## config.mk

```make
export PLATFORM = asap7
export DESIGN_NAME = alu8_seq
export DESIGN_NICKNAME = d
export VERILOG_FILES = /design/src/rtl/alu8_pkg.sv /design/src/rtl/nor8.sv /design/src/rtl/alu8_seq.sv
export SDC_FILE = /design/constraint.sdc
export NUM_CORES = 1
export LEC_CHECK = 0
export ABC_AREA = 1
export BUFFER_PORTS_ARGS = -buffer_cell BUFx2_ASAP7_75t_R
export CAP_MARGIN = 20
export CORE_UTILIZATION = 50
export CORNER = BC
export CTS_CLUSTER_DIAMETER = 40
export CTS_CLUSTER_SIZE = 8
export DETAILED_ROUTE_END_ITERATION = 8
export PLACE_DENSITY = 0.69
export SKIP_LAST_GASP = 1
export SYNTH_ARGS = -nofsm -noshare
export SYNTH_HDL_FRONTEND = slang
export SYNTH_SLANG_ARGS = --single-unit
```

## constraint.sdc

```tcl
# times in ps, capacitances in fF
create_clock -name clk -period 680 [get_ports clk]
set_clock_uncertainty 10 [all_clocks]
set_input_delay 34 -clock clk [delete_from_list [all_inputs] [get_ports clk]]
set_output_delay 34 -clock clk [all_outputs]
set_load 2 [all_outputs]
```

## src/rtl/alu8_pkg.sv

```systemverilog
// Shared constants for the ToyProcessor 8-bit ALU stage.
// Holds the opcode encodings and the sequencer state type.
package alu8_pkg;

  localparam int unsigned WIDTH = 8;

  localparam logic [2:0] OP_ADD = 3'b000;
  localparam logic [2:0] OP_SUB = 3'b001;
  localparam logic [2:0] OP_AND = 3'b010;
  localparam logic [2:0] OP_OR  = 3'b011;
  localparam logic [2:0] OP_XOR = 3'b100;
  localparam logic [2:0] OP_SHL = 3'b101;
  localparam logic [2:0] OP_SHR = 3'b110;
  localparam logic [2:0] OP_MUL = 3'b111;

  typedef enum logic [0:0] {
    StIdle,
    StMulRun
  } state_e;

endpackage

```

## src/rtl/nor8.sv

```systemverilog
// 8-input NOR used as the zero detector on the ALU result bus.
module nor8 (
  input  logic [7:0] d,
  output logic       y
);

  assign y = ~|d;

endmodule

```

## src/rtl/alu8_seq.sv

```systemverilog
// 8-bit ALU stage: single-cycle logic/arith ops and an 8-step shift-add multiply,
// with registered result and Z/C/N flags under a start/busy/done handshake.
module alu8_seq
  import alu8_pkg::*;
#(
  parameter int unsigned WIDTH     = 8,
  parameter int unsigned MUL_STEPS = 8
) (
  input  logic             clk,
  input  logic             rst_n,
  input  logic             start,
  input  logic [2:0]       op,
  input  logic [WIDTH-1:0] a,
  input  logic [WIDTH-1:0] b,
  output logic [WIDTH-1:0] result,
  output logic             zero,
  output logic             carry,
  output logic             neg,
  output logic             busy,
  output logic             done
);

  localparam int unsigned CntW = $clog2(MUL_STEPS);
  localparam logic [CntW-1:0] CntLast = CntW'(MUL_STEPS - 1);

  state_e             state_q;
  logic [WIDTH-1:0]   a_q, b_q;
  logic [2*WIDTH-1:0] acc_q;
  logic [CntW-1:0]    cnt_q;
  logic [WIDTH-1:0]   result_q;
  logic               zero_q, carry_q, neg_q, busy_q, done_q;

  logic [WIDTH-1:0]   alu_res;
  logic               alu_c;
  logic [2*WIDTH-1:0] pp, acc_nxt;
  logic [WIDTH-1:0]   next_res;
  logic               next_c;
  logic               next_zero;

  always_comb begin
    alu_res = '0;
    alu_c   = 1'b0;
    unique case (op)
      OP_ADD: {alu_c, alu_res} = {1'b0, a} + {1'b0, b};
      OP_SUB: begin
        alu_res = a - b;
        alu_c   = (a < b);
      end
      OP_AND: alu_res = a & b;
      OP_OR:  alu_res = a | b;
      OP_XOR: alu_res = a ^ b;
      OP_SHL: begin
        alu_res = {a[WIDTH-2:0], 1'b0};
        alu_c   = a[WIDTH-1];
      end
      OP_SHR: begin
        alu_res = {1'b0, a[WIDTH-1:1]};
        alu_c   = a[0];
      end
      OP_MUL: begin
        alu_res = '0;
        alu_c   = 1'b0;
      end
    endcase
  end

  // One partial product per step: A shifted to the current bit position of B.
  always_comb begin
    pp      = b_q[cnt_q] ? ({{WIDTH{1'b0}}, a_q} << cnt_q) : '0;
    acc_nxt = acc_q + pp;
  end

  // While multiplying, the bus carries the final product so the last step can load it.
  always_comb begin
    if (state_q == StMulRun) begin
      next_res = acc_nxt[WIDTH-1:0];
      next_c   = |acc_nxt[2*WIDTH-1:WIDTH];
    end else begin
      next_res = alu_res;
      next_c   = alu_c;
    end
  end

  nor8 u_nor8 (
    .d (next_res),
    .y (next_zero)
  );

  always_ff @(posedge clk or negedge rst_n) begin
    if (!rst_n) begin
      state_q  <= StIdle;
      a_q      <= '0;
      b_q      <= '0;
      acc_q    <= '0;
      cnt_q    <= '0;
      result_q <= '0;
      zero_q   <= 1'b1;
      carry_q  <= 1'b0;
      neg_q    <= 1'b0;
      busy_q   <= 1'b0;
      done_q   <= 1'b0;
    end else begin
      done_q <= 1'b0;
      case (state_q)
        StIdle: begin
          if (start) begin
            if (op == OP_MUL) begin
              a_q     <= a;
              b_q     <= b;
              acc_q   <= '0;
              cnt_q   <= '0;
              busy_q  <= 1'b1;
              state_q <= StMulRun;
            end else begin
              result_q <= next_res;
              zero_q   <= next_zero;
              carry_q  <= next_c;
              neg_q    <= next_res[WIDTH-1];
              done_q   <= 1'b1;
            end
          end
        end
        StMulRun: begin
          acc_q <= acc_nxt;
          cnt_q <= cnt_q + 1'b1;
          if (cnt_q == CntLast) begin
            result_q <= next_res;
            zero_q   <= next_zero;
            carry_q  <= next_c;
            neg_q    <= next_res[WIDTH-1];
            done_q   <= 1'b1;
            busy_q   <= 1'b0;
            state_q  <= StIdle;
          end
        end
        default: state_q <= StIdle;
      endcase
    end
  end

  assign result = result_q;
  assign zero   = zero_q;
  assign carry  = carry_q;
  assign neg    = neg_q;
  assign busy   = busy_q;
  assign done   = done_q;

endmodule
```

==> results of run 1 <==
-- flip-flops by register name, indices dropped and copies added (netlist names) --
| register | cells |
|---|---|
| neg | 1 |
| result | 7 |
| b_q | 8 |
| acc_q | 16 |
| zero | 1 |
| carry | 1 |
| state_q | 1 |
| cnt_q | 3 |
| busy | 1 |
| done | 1 |
| a_q | 8 |
-- power breakdown --
group          internal [mW]  leakage (nW)  switching, mW  total, mW
clock network         0.0212         0.593         0.0415     0.0627
logic                  0.242          41.9          0.470      0.712
registers              0.167          5.35         0.0618      0.229
total                  0.430          47.9          0.573       1.00
-- how the worst max path moves through the flow --
| stage | from | to | slack (ps) | cells past startpoint |
|---|---|---|---|---|
| 6_report | cnt_q[2] | carry | 233 | 17 |
| 5_1_grt | cnt_q[2] | carry | 216 | 17 |
| 4_1_cts | cnt_q[2] | carry | 237 | 17 |
| 3_5_place_dp | cnt_q[2] | carry | 238 | 17 |
| 3_3_place_gp | cnt_q[0] | carry | 248 | 19 |
| 2_1_floorplan | cnt_q[0] | carry | 331 | 18 |
-- final cells by class --
type / count / area (µm²) / share of cell area, %
tap: 94 / 2.74 / 3.12
clock buffer: 5 / 0.510 / 0.580
clock inverter: 3 / 0.277 / 0.315
tie: 48 / 2.10 / 2.39
inverter: 133 / 5.98 / 6.80
multi-input combinational: 512 / 55.4 / 62.9
sequential: 48 / 18.2 / 20.7
timing repair buffer: 38 / 2.80 / 3.18
-- layout by cell type (no fill, tap or decap), types with 7 or more instances in the layout --
master,n
AND3x1,30
AOI21x1,62
AO22x1,7
BUFx2,36
TIEHIx1,48
FAx1,10
OA21x2,12
AND2x2,14
NAND2x1,99
OAI21x1,58
NAND2x2,7
NOR2x2,9
NAND3x1,16
XOR2x2,16
INVx1,129
DFFASRHQNx1,48
AO21x1,47
NOR2x1,81
-- metal layers --
layer | vias to the layer above | global-route usage [%]
M6 | 0 | 0
M7 | - | 0
M2 | 3382 | 22.2
M3 | 310 | 21.7
M4 | 20 | 1.78
M5 | 0 | 1.60
M1 | 2383 | -
-- repair_timing --
action / 4_1_cts / 5_1_grt
hold endpoints to repair: 2 / 0
hold buffers: 2 / 0
setup endpoints to repair: 0 / 0
-- kinds of logic after synthesis --
group | count (synthesis) | share of synthesized area, %
simple gates | 272 | 32.3
xor+xnor | 17 | 3.30
fa+ha+maj | 15 | 3.26
buf+inv | 167 | 11.0
compound gates | 208 | 28.1
other cells | 1 | 0.0529
flops | 48 | 22.0
==> results.toml, run 1 <==
[clock_tree]
cts_setup_buffers = 0
cts_resized = 0
cts_buffers = 5
cts_tree = "built"
htreeDepth = 2
cts.sinks = 48
clkLatencyLatePin_ps = 46
max-clock-path-buffers = 2
clockRootBuffer = "BUFx4"
cts.reportedPaths.clkPinSlew_ps = 24

[sta]
worst_pin_slew_ps = 180
period_minus_slack_ps = 447
fin_hold_ws_ps = 2.64
relSlewSlack_pct = 43.8
setup_viol = 0
fin_crit_sh_pct = 65.8
rsz0062_at_grt = "no"
setup_ws_ps = 233
totalNegativeSetupSlack_ps = 0
fmax_mhz = 2240
slew_viol_final = 0
final_hold_viol_count = 0

[detailed_routing]
topRoutingLayerUsed = "M5"
drcViolationCount = 0
wl_m4_um = 132
wl_per_cell_um = 1.99
ant_nets = 0
drt_iter0_drc = 157
drt-pass1-iter-count = 4
wl_m2_um = 642
wl_um = 1750
num_vias = 6095
dr_wl_m3_um = 951
post_drt_via_cell_ratio = 6.92

[synthesis]
yosysWarnings = 1
yosysSeqAreaShare_pct = 22.0
synthArstFlopShare_pct = 100
syn_inst = 728
synth.avg_cell_area_um2 = 0.114
synth_commonest_cells = "INVx1, NAND2x1, NOR2x1"
netlist_area_um2 = 82.7
yosys-top-cells-area = "DFFASRHQNx1, NAND2x1, AOI21x1"
synth.largest_area_cell = "DFFASRHQNx1"
synth_seq_cells = 48
synth_ff_type = "DFFASRHQNx1"
yosysMostFrequentCell = "INVx1"
synth_top_area_share_pct = 22.0
yosys.cell_types.count = 40

[die]
die_y_um = 14.9
ios = 35
start_util_pct = 50.9
coreArea_um2 = 162
die_w_um = 14.9
rows = 47
die_area_um2 = 221

[final_layout]
layout-drive-gt1-share_pct = 15.5
layout.nets = 818
final_core_util_pct = 54.2
antennaDiodeCount = 0
fillers = 898
stdcell_count = 881
stdcell_area_um2 = 88.0
areaGrowthSynthToFinish_pct = 6.42

[power]
p_leak_nw = 47.9
powerDensity_mw_per_mm2 = 11400
ir_drop_uv = 2860
finalPower_mw = 1.00

[worst_setup_path]
path_max_fanout = 12
worst_ep_required_time_ps = 706
worst-path-buf-inv = 4
slowest_delay_ps = 86
slowest_stage = "DFFASRHQNx1"
reg2regPathDepth = 17
cpMostUsedCell = "NAND2x1"
regToRegStartpoint = "cnt_q[2]"
r2r_setup_slack_ps = 233
crit_arrival_ps = 473
cp_top_family = "simple AND/OR/NAND/NOR gates"
crit_type = "flip-flop to flip-flop"
start_kind = "flip-flop"
crit_path_end_kind = "flip-flop"
reg2reg_to = "carry"
cp_cell_sequence = "INVx1 > OAI21x1 > NAND2x1 > AOI21x1 > INVx1 > NAND2x1 > NOR2x1 > NAND2x1 > INVx1 > AOI21x1 > INVx1 > NAND2x1 > NAND2x1 > NOR2x1 > NAND2x1 > OAI21x1 > NAND2x2"

[global_route]
grt_pass1_wl_um = 2820
first_global_vias = 5708
grt_max_degree = 49
track_usage_pct = 9.84
overflow = 0

[outcome]
status = "finished, final reports clean"

[run]
cap_violations = 0

[placement]
place_ws_ps = 238
place_area_um2 = 87.0
port_buffers = 34
dp_hpwl_um = 1450
dp_cells = 871
globalplace.congestion = 0.596

[hold_path]
hp-class = "input pin to async pin"
No activity file was read; power rests on OpenSTA's default activity.
==> run 2, diff against run 1 <==
--- a/config.mk
+++ b/config.mk
@@ -5,7 +5,7 @@
 export SDC_FILE = /design/constraint.sdc
 export NUM_CORES = 1
 export LEC_CHECK = 0
-export ABC_AREA = 1
+export ABC_AREA = 0
 export BUFFER_PORTS_ARGS = -buffer_cell BUFx2_ASAP7_75t_R
 export CAP_MARGIN = 20
 export CORE_UTILIZATION = 50
@@ -13,7 +13,7 @@
 export CTS_CLUSTER_DIAMETER = 40
 export CTS_CLUSTER_SIZE = 8
 export DETAILED_ROUTE_END_ITERATION = 8
-export PLACE_DENSITY = 0.69
+export PLACE_DENSITY = 0.72
 export SKIP_LAST_GASP = 1
 export SYNTH_ARGS = -nofsm -noshare
 export SYNTH_HDL_FRONTEND = slang
==> constraint.sdc (replaced) <==
# times in ps, capacitances in fF
create_clock -name clk -period 373 [get_ports clk]
set_clock_uncertainty 10 [all_clocks]
set_input_delay 18.65 -clock clk [delete_from_list [all_inputs] [get_ports clk]]
set_output_delay 18.65 -clock clk [all_outputs]
set_load 2 [all_outputs]
==> results.toml, run 2 <==
[worst_setup_path]
path_max_fanout = 5
cp_top_family = "compound AO/OA/AOI/OAI gates"
slowest_stage = "DFFASRHQNx1"
crit_path_end_kind = "flip-flop"
worst_ep_required_time_ps = 406
cp_cell_sequence = "BUFx6f > AND2x4 > AO211x2 > AO21x1 > NOR2x1 > FAx1 > OR4x1 > AO31x2 > AO21x1 > AO222x2 > AND2x4 > OA21x2 > XNOR2x2 > AND4x1 > AND5x1 > OAI22x1"
slowest_delay_ps = 45
worst-path-buf-inv = 1
crit_type = "flip-flop to flip-flop"
start_kind = "flip-flop"
crit_arrival_ps = 406

[detailed_routing]
drt_iter0_drc = 256
num_vias = 6205
drt-pass1-iter-count = 4
drcViolationCount = 0
wl_per_cell_um = 2.09
ant_nets = 0
post_drt_via_cell_ratio = 7.59
wl_um = 1710

[synthesis]
synth_commonest_cells = "INVx1, AO21x1, DFFASRHQNx1"
synth.largest_area_cell = "DFFASRHQNx1"
yosysMostFrequentCell = "INVx1"
synth.avg_cell_area_um2 = 0.126
synth_top_area_share_pct = 24.0
syn_inst = 603
yosys-top-cells-area = "DFFASRHQNx1, AO21x1, AND2x2"
yosys.cell_types.count = 46
netlist_area_um2 = 75.8
yosysSeqAreaShare_pct = 24.0
synthArstFlopShare_pct = 100
yosysWarnings = 1
synth_ff_type = "DFFASRHQNx1"
synth_seq_cells = 48

[final_layout]
stdcell_count = 817
regMostFlops = "acc_q"
layout.nets = 758
stdcell_area_um2 = 86.5
antennaDiodeCount = 0
mostFrequentLayoutCells = "INVx1, BUFx2, AO21x1"
top_regs = "acc_q x16, a_q x8, b_q x8"
areaGrowthSynthToFinish_pct = 14.2
final_core_util_pct = 58.1
largest_reg_flops = 16
layout-drive-gt1-share_pct = 37.4

[outcome]
status = "finished, final reports clean"

[power]
p_leak_nw = 49.5
powerDensity_mw_per_mm2 = 27700
finalPower_mw = 2.40
ir_drop_uv = 6190

[sta]
worst_pin_slew_ps = 167
setup_ws_ps = 0.726
period_minus_slack_ps = 372
rsz0062_at_grt = "yes"
final_hold_viol_count = 0
fin_crit_sh_pct = 99.8
fmax_mhz = 2690
relSlewSlack_pct = 47.7
slew_viol_final = 0
setup_viol = 0

[die]
die_area_um2 = 205
ios = 35
die_w_um = 14.3
coreArea_um2 = 149
start_util_pct = 50.9
rows = 45
die_y_um = 14.3

[placement]
globalplace.congestion = 0.644
dp_cells = 778
port_buffers = 34
dp_hpwl_um = 1350
place_ws_ps = -1.74
place_area_um2 = 83.5

[clock_tree]
htreeDepth = 2
cts_buffers = 5
cts.reportedPaths.clkPinSlew_ps = 25
clkLatencyLatePin_ps = 47
max-clock-path-buffers = 2
clockRootBuffer = "BUFx4"
cts_tree = "built"
cts.sinks = 48

[hold_path]
hp-class = "input pin to async pin"

[global_route]
track_usage_pct = 10.2
first_global_vias = 5638
overflow = 0
grt_pass1_wl_um = 2730
grt_max_degree = 49

[run]
cap_violations = 0
## run 2: cell count changes after synthesis, sizes merged, moves of 26 or more
cell | before | now
NOR2 | 90 | 35
OAI21 | 58 | 28
AOI21 | 62 | 17
AND2 | 14 | 40
NAND2 | 106 | 28
OR3 | 1 | 33
INV | 133 | 69
## run 2: power by group
group	leakage [nW]	switching [mW]	internal, mW
sequential	5.56	0.102	0.336
clock	0.571	0.0721	0.0399
combinational	43.4	0.941	0.909
total	49.5	1.12	1.28
## run 2: cell type report
type / instances / area (µm²)
Sequential cell: 48 / 18.2
Timing Repair Buffer: 102 / 8.11
Tie cell: 48 / 2.10
Tap cell: 90 / 2.62
Fill cell: 798 / 62.4
Inverter: 69 / 3.16
Clock inverter: 2 / 0.190
Multi-Input combinational cell: 452 / 51.6
Clock buffer: 6 / 0.583
## run 2: path summary, 6_finish.rpt
| path | cells past startpoint | slack (ps) | to | start |
|---|---|---|---|---|
| worst min-delay path | 2 | 0.7 | acc_q[11] | rst_n |
| worst min register to register | 1 | 29 | neg | neg |
| worst max register to register | 16 | 0.7 | carry | cnt_q[1] |
| max in group asynchronous | 2 | 284 | zero | rst_n |
| worst max-delay path | 16 | 0.7 | carry | cnt_q[1] |
| min in group clk | 4 | 4 | a_q[0] | a[0] |
## run 2: cell families (layout without fill, tap and decap cells)
logic type	count (synthesis)	after routing	share of synthesized area [%]
AO/OA/AOI/OAI	217	217	34.7
XOR/XNOR	29	29	6.16
adder cells (fa/ha/maj)	26	26	5.47
buffers and inverters	102	179	8.10
flip-flops	48	48	24.0
other	1	48	0.0577
AND/OR/NAND/NOR	180	180	21.5
## run 2: timing repair
action                                 4_1_cts  5_1_grt
endpoints found under the hold margin       51        0
pin swaps                                    3        1
resized for setup                            0        0
setup endpoints to repair                    1        1
setup buffers                                1        0
hold buffers                                30        0
cloned                                       0        0
## run 2: metal layers
metal,track usage [%],wire (µm),vias up
M4,2.37,145,43
M2,21.8,593,3459
M7,0,0,-
M5,2.21,38,0
M3,22.5,931,374
M6,0,0,0
M1,-,-,2329
## run 2: through the flow
step	TNS, ps	hold WS (ps)
2_1_floorplan	-12.6	-17.1
3_3_place_gp	0	28.0
3_5_place_dp	-1.74	29.2
4_1_cts	0	1.80
5_1_grt	-8.10	1.89
6_report	0	0.725
==> run 3, diff against run 2 <==
==> constraint.sdc (replaced) <==
# times in ps, capacitances in fF
create_clock -name clk -period 373 [get_ports clk]
set_clock_uncertainty 10 [all_clocks]
set_input_delay 37.3 -clock clk [delete_from_list [all_inputs] [get_ports clk]]
set_output_delay 37.3 -clock clk [all_outputs]
set_load 2 [all_outputs]
==> results.toml, run 3 (synthesis results as in run 2) <==
[sta]
rsz0062_at_grt = "yes"
fin_crit_sh_pct = 101
period_minus_slack_ps = 377
fin_hold_ws_ps = 2.53
fmax_mhz = 2650
setup_viol = 1
worst_pin_slew_ps = 197
final_hold_viol_count = 0
setup_ws_ps = -4.32
relSlewSlack_pct = 38.4
slew_viol_final = 0

[clock_tree]
cts.sinks = 48
clockRootBuffer = "BUFx4"
cts.reportedPaths.clkPinSlew_ps = 23
cts_resized = 0
max-clock-path-buffers = 2
cts_tree = "built"
clkLatencyLatePin_ps = 46
cts_buffers = 5
htreeDepth = 2

[die]
rows = 45
die_area_um2 = 205
die_y_um = 14.3
start_util_pct = 50.9
die_w_um = 14.3
ios = 35
coreArea_um2 = 149

[detailed_routing]
dr_wl_m3_um = 910
num_vias = 6171
ant_nets = 0
wl_um = 1690
post_drt_via_cell_ratio = 7.81
wl_per_cell_um = 2.14
wl_m2_um = 588
drt_iter0_drc = 145
wl_m4_um = 154
drt-pass1-iter-count = 4
drcViolationCount = 0

[worst_setup_path]
worst_ep_required_time_ps = 405
crit_type = "flip-flop to flip-flop"
cp_cell_sequence = "BUFx6f > AND2x4 > AO211x2 > AO21x1 > NOR2x1 > FAx1 > OR4x1 > AO31x2 > AO21x1 > AO222x2 > AND2x4 > OA21x2 > XNOR2x2 > AND4x1 > AND5x1 > OAI22x1"
path_max_fanout = 6
slowest_delay_ps = 45
crit_path_end_kind = "flip-flop"
start_kind = "flip-flop"
crit_arrival_ps = 409
slowest_stage = "DFFASRHQNx1"

[placement]
globalplace.congestion = 0.634
port_buffers = 34
dp_hpwl_um = 1350

[global_route]
track_usage_pct = 10.1
first_global_vias = 5474
overflow = 0
grt_pass1_wl_um = 2690
grt_max_degree = 49

[hold_path]
hp-class = "input pin to flip-flop"

[final_layout]
top_regs = "acc_q x16, a_q x8, b_q x8"
regMostFlops = "acc_q"
mostFrequentLayoutCells = "INVx1, AO21x1, DFFASRHQNx1, TIEHIx1, BUFx3"
final_common_cell = "INVx1"
largest_reg_flops = 16
areaGrowthSynthToFinish_pct = 11.9
final_core_util_pct = 56.9
layout.nets = 731
layout-drive-gt1-share_pct = 35.0
antennaDiodeCount = 0

[outcome]
violations = "setup timing"
status = "finished, violations left"

[power]
ir_drop_uv = 6290
p_leak_nw = 48.5
powerDensity_mw_per_mm2 = 28400

[run]
cap_violations = 0
==> run 3: metrics by stage <==
| step | TNS, ps | std cells | total power [mW] | cell area [µm²] | setup slack, ps |
|---|---|---|---|---|---|
| finish | -4.32 | 790 | 2.41 | 84.7 | -4.32 |
| global route | -9.98 | 790 | 2.49 | 84.7 | -9.98 |
| CTS | -3.06 | 787 | 2.40 | 84.5 | -3.06 |
| detailed placement | -12.5 | 777 | 2.26 | 83.4 | -8.02 |
| global placement | -0.700 | 777 | 2.24 | 83.4 | -0.700 |
| floorplan | -12.6 | 650 | 2.02 | 78.2 | -12.6 |
==> run 3: cell type report <==
cell class | count | area [µm²]
fill | 820 | 64.2
multi-input combinational | 452 | 51.6
sequential | 48 | 18.2
timing repair buffer | 75 | 6.15
inverter | 69 | 3.16
tap | 90 | 2.62
tie | 48 | 2.10
clock buffer | 6 | 0.744
clock inverter | 2 | 0.204
==> run 3: final timing paths <==
check                           startpoint         to  slack (ps)  depth (start not counted)
worst max-delay path              cnt_q[1]      carry          -4                         16
worst min-delay path                  b[3]     b_q[3]           3                          2
worst max register to register    cnt_q[1]      carry          -4                         16
worst min register to register         neg        neg          30                          1
max in group asynchronous            rst_n       zero         266                          2
min in group asynchronous            rst_n  acc_q[11]           5                          2
==> run 3: worst max-delay path: cells and delay by family (launching register included) <==
| kind | cells | cell delay [ps] |
|---|---|---|
| XOR/XNOR | 1 | 21 |
| buffers and inverters | 1 | 19 |
| AO/OA/AOI/OAI | 7 | 129 |
| adder cells (fa/ha/maj) | 1 | 21 |
| AND/OR/NAND/NOR | 6 | 125 |
| flip-flops | 1 | 45 |
==> run 3: what timing repair did <==
item,in CTS,in global routing
endpoints found under the hold margin,0,3
setup buffers,2,1
hold buffers,0,2
pin swaps,2,4
setup endpoints to repair,1,2
==> run 3: metal layers <==
metal	vias to the layer above	GRT usage (%)	part of all wire [%]
M5	0	2.11	2.2
M2	3425	22.5	35
M7	-	0	0
M1	2275	-	-
M4	38	1.99	9.1
M6	0	0	0
M3	433	21.8	54
==> run 3: where the power goes <==
part | total, mW | switching (mW) | internal (mW)
combinational | 1.84 | 0.936 | 0.902
clock | 0.129 | 0.0737 | 0.0551
sequential | 0.444 | 0.108 | 0.336
